## src/rtl/sequence_counter.sv

```systemverilog
// Timing-state generator: 4-bit sequence count SC decoded into one-hot timing vector T.
// Define SC_BIN_OUT_EN to add the binary count output CNT.
module sequence_counter #(
    parameter  int STATES = 16,
    localparam int CW     = $clog2(STATES)
) (
    input  logic              clk,
    input  logic              rst,
    input  logic              CLR,
    input  logic              INR,
    input  logic              S,
`ifdef SC_BIN_OUT_EN
    output logic [CW-1:0]     CNT,
`endif
    output logic [STATES-1:0] T
);

    localparam logic [STATES-1:0] T_ONE = STATES'(1);
    localparam logic [CW-1:0]     SC_ONE = CW'(1);

    // Power-up value keeps simulation at T[0] even if rst is never pulsed.
    logic [CW-1:0] r_sc = '0;

    // STATES is a power of two, so the natural CW-bit rollover is the modulo wrap.
    always_ff @(posedge clk) begin
        if (rst) begin
            r_sc <= '0;
        end else if (S) begin
            if (CLR) begin
                r_sc <= '0;
            end else if (INR) begin
                r_sc <= r_sc + SC_ONE;
            end
        end
    end

    // Decode from the register only: no path from CLR/INR/S back to T.
    assign T = T_ONE << r_sc;

`ifdef SC_BIN_OUT_EN
    assign CNT = r_sc;
`endif

endmodule

```

## config.mk

```make
export PLATFORM = ihp-sg13g2
export DESIGN_NAME = sequence_counter
export DESIGN_NICKNAME = d
export VERILOG_FILES = /design/src/rtl/sequence_counter.sv
export SDC_FILE = /design/constraint.sdc
export NUM_CORES = 1
export LEC_CHECK = 0
export ABC_AREA = 1
export BUFFER_PORTS_ARGS = -buffer_cell sg13g2_buf_2
export CORE_AREA = 22 22 85 88
export DETAILED_ROUTE_END_ITERATION = 7
export DIE_AREA = 0 0 107 110
export GPL_ROUTABILITY_DRIVEN = 0
export GPL_TIMING_DRIVEN = 0
export SYNTH_ARGS = -nofsm -noshare
export SYNTH_HDL_FRONTEND = slang
export SYNTH_SLANG_ARGS = --single-unit
export TNS_END_PERCENT = 50
```

## constraint.sdc

```tcl
create_clock -name clk -period 0.8 [get_ports clk]
set_clock_uncertainty 0.05 [all_clocks]
set_input_delay 0.12 -clock clk [delete_from_list [all_inputs] [get_ports clk]]
set_output_delay 0.12 -clock clk [all_outputs]
set_load 0.01 [all_outputs]
```

==> results of run 1 <==
==> per-layer routing <==
metal   vias up  track usage [%]  share of wire, %  routed length [um]
Metal5        -                0                 0                   0
Metal4        0            0.163               2.1                  53
Metal3        8             4.27                46                1140
Metal2      263             7.68                52                1280
Metal1      271                -                 -                   -
==> per-stage QoR <==
| step | worst slack [ns] | TNS [ns] | instances |
|---|---|---|---|
| after global placement | 0.0232 | 0 | 78 |
| after global routing | -0.230 | -3.09 | 97 |
| after floorplan | 0.0998 | 0 | 58 |
| after detailed placement | -0.301 | -2.89 | 83 |
| after CTS | -0.193 | -2.39 | 93 |
| final | -0.151 | -2.16 | 97 |
==> worst paths after layout <==
path | from | end | cells after the start
max | r_sc[3] | T[4] | 4
min | rst | r_sc[1] | 2
min reg2reg | r_sc[1] | r_sc[2] | 4
max reg2reg | r_sc[1] | r_sc[1] | 6
==> area by class of cell <==
| class | count | area [um^2] |
|---|---|---|
| fill | 268 | 2640 |
| multi-input combinational | 38 | 503 |
| timing repair buffer | 37 | 495 |
| sequential | 4 | 203 |
| buffer | 3 | 70.8 |
| inverter | 8 | 68.9 |
| tie | 4 | 29.0 |
| clock buffer | 3 | 27.2 |
==> cells in the final DEF (no fill, tap or decap), drive strengths merged <==
master,Yosys,layout
a21oi,3,3
buf,4,43
dfrbpq,4,4
inv,8,8
nand2,9,9
nand3,1,1
nand3b,1,1
nor2,6,6
nor2b,2,2
nor3,2,2
nor4,12,12
o21ai,2,2
tiehi,1,4
==> repair_timing <==
action                                  in CTS  in global routing
pin swaps                                    5                  8
endpoints found under the setup margin      19                 19
setup buffers                                7                  5
resized for setup                           38                  8
==> report_power, final <==
group | internal [uW] | switching [uW] | total [uW]
clock | 73.2 | 55.3 | 129
sequential | 276 | 2.56 | 279
combinational | 28.3 | 32.5 | 60.8
==> logic make-up after synthesis <==
logic type,count (synthesis),synth area share (%)
AO/OA/AOI/OAI,5,6.72
AND/OR/NAND/NOR,33,47.8
buffers and inverters,12,15.3
other,1,1.08
flip-flops,4,29.0
==> flow_summary.toml, run 1 <==
[run_status]
status = "complete, but fails checks"
violations = "negative setup slack"

[power]
p_total_uw = 468
vdd_drop_max_v = 0.00254
powerDensity_nw_per_um2 = 335
p_leak_uw = 0.179

[finish]
top_register = "r_sc"
drive_above_1_share_pct = 62.9
top_regs = "r_sc: 4 flops"
final_nets = 104
antenna_cells = 0
largest_reg_flops = 4
utilization_pct = 34.6
synthToLayoutAreaGrowth_pct = 107
finalInstanceArea_um2 = 1400

[routing]
routedWlPerCell_um = 25.4
avgViaCountPerCell = 5.59
num_vias = 542
drt_iter0_drc = 30
drc = 0
first_pass_iters = 4
wl_um = 2470
ant_nets = 0

[sta]
tightestPinTransition_ns = 0.153
setup-violations-final = 18
hold_viol = 0
rsz0062_at_grt = "true"
fin_hold_ws_ns = 0.0490
drv_fanout = 0
min_period_ns = 0.951
min_period_over_period_pct = 119
layout_setup_ws_ns = -0.151
drv_slew = 0
slew-limit-headroom_pct = 93.9
clock.fmax_mhz = 1050

[clock_network]
cts.htree.levels = 1
ctsRootBufferMaster = "buf_2"
cts_buffers = 3
clkSlewWorstSetupHoldPaths_ns = 0.03
cts.sinks = 4
tritoncts = "done"
clk_latency_ns = 0.14
clock_path_buffers = 2
holdBufCountCts = 0

[worst_setup_path]
cp.required_ns = 0.63
path_cells = "buf_16 -> buf_2 -> nor4_2 -> buf_2"
crit_path_frequent_cell = "buf_2"
cp_max_fo = 5
slowest_stage = "dfrbpq_2"
crit_buf_inv = 3
path_delay_family = "buffers and inverters"
path_class = "flip-flop to output pin"
cp-end-kind = "output pin"
r2r_setup_slack_ns = -0.06
crit_arrival_ns = 0.78
cpPeakStageDelay_ns = 0.20
worstSetupStartpointType = "flip-flop"

[yosys]
ys_top_cells_by_count = "nor4_1 (12), inv_1 (6), nor2_1 (6)"
syn-cell-area_um2 = 675
synth-main-ff-cell = "dfrbpq_1"
syn_avg_cell_area_um2 = 12.3
yosysTopAreaCell = "dfrbpq_1"
ys_seq_elements = 4
yosys.cell_types.count = 17
synth_area_leaders = "dfrbpq_1 (29%), nor4_1 (19%), nand2_2 (8.1%), buf_4 (6.5%), nor2_1 (6.5%)"
yosysMostFrequentCell = "nor4_1"
yosysWarningCount = 1
synth_top_area_share_pct = 29.0
ys_seq_area_share_pct = 29.0
syn_inst = 55

[global_routing]
grt_max_degree = 9
grt.total_usage_pct = 2.93
grt_pass1_vias = 539
grt_pass1_wl_um = 3590
grt_antenna_before_repair = 0
grt_overflow_total = 0

[die]
rows = 17
die_w_um = 107
io_pins = 21
initial_core_util_pct = 16.7
core_area_um2 = 4040
dieArea_um2 = 11800
die_h_um = 110
tap_cells = 0

[flow_run]
maxCapViolations = 0

[min_path]
hold_class = "input port to flip-flop"

[place]
hpwl_um = 1640
placed_area_um2 = 914
port_buffers = 20
Power figures use the tool's default switching activity.
==> run 2, diff against run 1 <==
--- a/config.mk
+++ b/config.mk
@@ -7,11 +7,12 @@
 export LEC_CHECK = 0
 export ABC_AREA = 1
 export BUFFER_PORTS_ARGS = -buffer_cell sg13g2_buf_2
-export CORE_AREA = 22 22 85 88
+export CORE_AREA = 20 20 83 86
 export DETAILED_ROUTE_END_ITERATION = 7
-export DIE_AREA = 0 0 107 110
+export DIE_AREA = 0 0 103 106
 export GPL_ROUTABILITY_DRIVEN = 0
 export GPL_TIMING_DRIVEN = 0
+export PLACE_DENSITY = 0.43
 export SYNTH_ARGS = -nofsm -noshare
 export SYNTH_HDL_FRONTEND = slang
 export SYNTH_SLANG_ARGS = --single-unit
==> flow_summary.toml, run 2 (same netlist as run 1, synthesis figures left out) <==
[run_status]
status = "complete, but fails checks"
violations = "negative setup slack"

[sta]
layout_setup_ws_ns = -0.150
slew-limit-headroom_pct = 94.5
clock.fmax_mhz = 1050
hold_viol = 0
min_period_ns = 0.950
drv_fanout = 0
rsz0062_at_grt = "true"
tightestPinTransition_ns = 0.139
drv_slew = 0
min_period_over_period_pct = 119
setup-violations-final = 17

[global_routing]
grt_max_degree = 9
grt.total_usage_pct = 2.71
grt_overflow_total = 0
grt_pass1_vias = 522
grt_pass1_wl_um = 3290
grt_antenna_before_repair = 0

[routing]
drc = 0
avgViaCountPerCell = 4.93
ant_nets = 0
first_pass_iters = 2
wl_um = 2110
num_vias = 473
routedWlPerCell_um = 21.9
drt_iter0_drc = 12

[clock_network]
cts_buffers = 3
clock_path_buffers = 2
clkSlewWorstSetupHoldPaths_ns = 0.03
tritoncts = "done"
cts.htree.levels = 1
ctsRootBufferMaster = "buf_2"
holdBufCountCts = 0
clk_latency_ns = 0.13
cts.sinks = 4

[worst_setup_path]
crit_arrival_ns = 0.78
cpPeakStageDelay_ns = 0.21
cp.required_ns = 0.63
worstSetupStartpointType = "flip-flop"
slowest_stage = "dfrbpq_2"
cp_max_fo = 8
path_class = "flip-flop to output pin"
path_cells = "buf_16 -> inv_8 -> buf_16 -> nor4_2 -> buf_2"
crit_path_frequent_cell = "buf_16"
cp-end-kind = "output pin"

[die]
io_pins = 21
rows = 16
die_w_um = 103
tap_cells = 0
initial_core_util_pct = 17.9
dieArea_um2 = 10900
die_h_um = 106
core_area_um2 = 3770

[flow_run]
maxCapViolations = 0

[finish]
drive_above_1_share_pct = 65.6
largest_reg_flops = 4
antenna_cells = 0
utilization_pct = 36.9
top_regs = "r_sc: 4 flops"
multi_input_area_um2 = 513
final_common_cell = "buf_2"
top_register = "r_sc"
layoutNonFillerInstCount = 96
most-common-layout-cells = "buf_2 (25), nor4_2 (12), buf_1 (8)"
finalInstanceArea_um2 = 1390
register_area_um2 = 203
final_nets = 103
fillers = 258
synthToLayoutAreaGrowth_pct = 106

[power]
powerDensity_nw_per_um2 = 331
p_leak_uw = 0.160
vdd_drop_max_v = 0.00290

[place]
placed_area_um2 = 914
dp_cells = 83
hpwl_um = 1560
port_buffers = 20

[min_path]
hold_class = "input port to flip-flop"
-- run 2: changes by cell type in the layout (fill, tap and decap cells not counted), sizes merged --
| cell | before | now |
|---|---|---|
| buf | 43 | 42 |
-- run 2: stage by stage --
stage                     setup WS (ns)  hold WS (ns)  power [uW]  TNS (ns)
after global routing             -0.179        0.0567         476     -2.47
after floorplan                  0.0998         0.123         303         0
after detailed placement         -0.329         0.198         321     -3.22
after global placement         -0.00265         0.199         320  -0.00417
final                            -0.150        0.0639         460     -1.71
after CTS                        -0.138        0.0618         460     -1.70
-- run 2: repair_timing --
| action | CTS | global route |
|---|---|---|
| setup buffers | 8 | 3 |
| resized for setup | 46 | 1 |
| gates cloned | 0 | 0 |
| pin swaps | 4 | 5 |
| endpoints found under the setup margin | 19 | 19 |
-- run 2: path summary, 6_finish.rpt --
check           from       to  slack (ns)  cells after the start
max          r_sc[3]    T[10]       -0.15                      5
min              rst  r_sc[1]        0.06                      2
max reg2reg  r_sc[2]  r_sc[3]       -0.03                      7
min reg2reg  r_sc[1]  r_sc[2]        0.37                      4
-- run 2: area by class of cell --
type,count,area share [%]
tie cells,4,2.09
repair buffers,36,34.9
flip-flops and latches,4,14.6
clock buffers,3,1.96
inverters,8,5.08
multi-input cells,38,36.9
plain buffers,3,4.43
-- run 2: critical path, delay by kind of cell, from the launching register on --
family,cells,cell delay (ns)
buffers and inverters,4,0.29
DFF,1,0.21
and+or+nand+nor,1,0.14
-- run 2: metal layers --
metal	wire length, um	up-vias	track usage (%)
Metal1	-	269	-
Metal3	876	2	3.82
Metal4	3	0	0
Metal5	0	-	0
Metal2	1230	202	7.59
-- run 2: report_power, final --
group	internal (uW)	switching (uW)	total, uW
combinational	30.5	30.4	60.9
sequential	276	2.56	279
clock	73.0	47.5	121
total	380	80.5	460
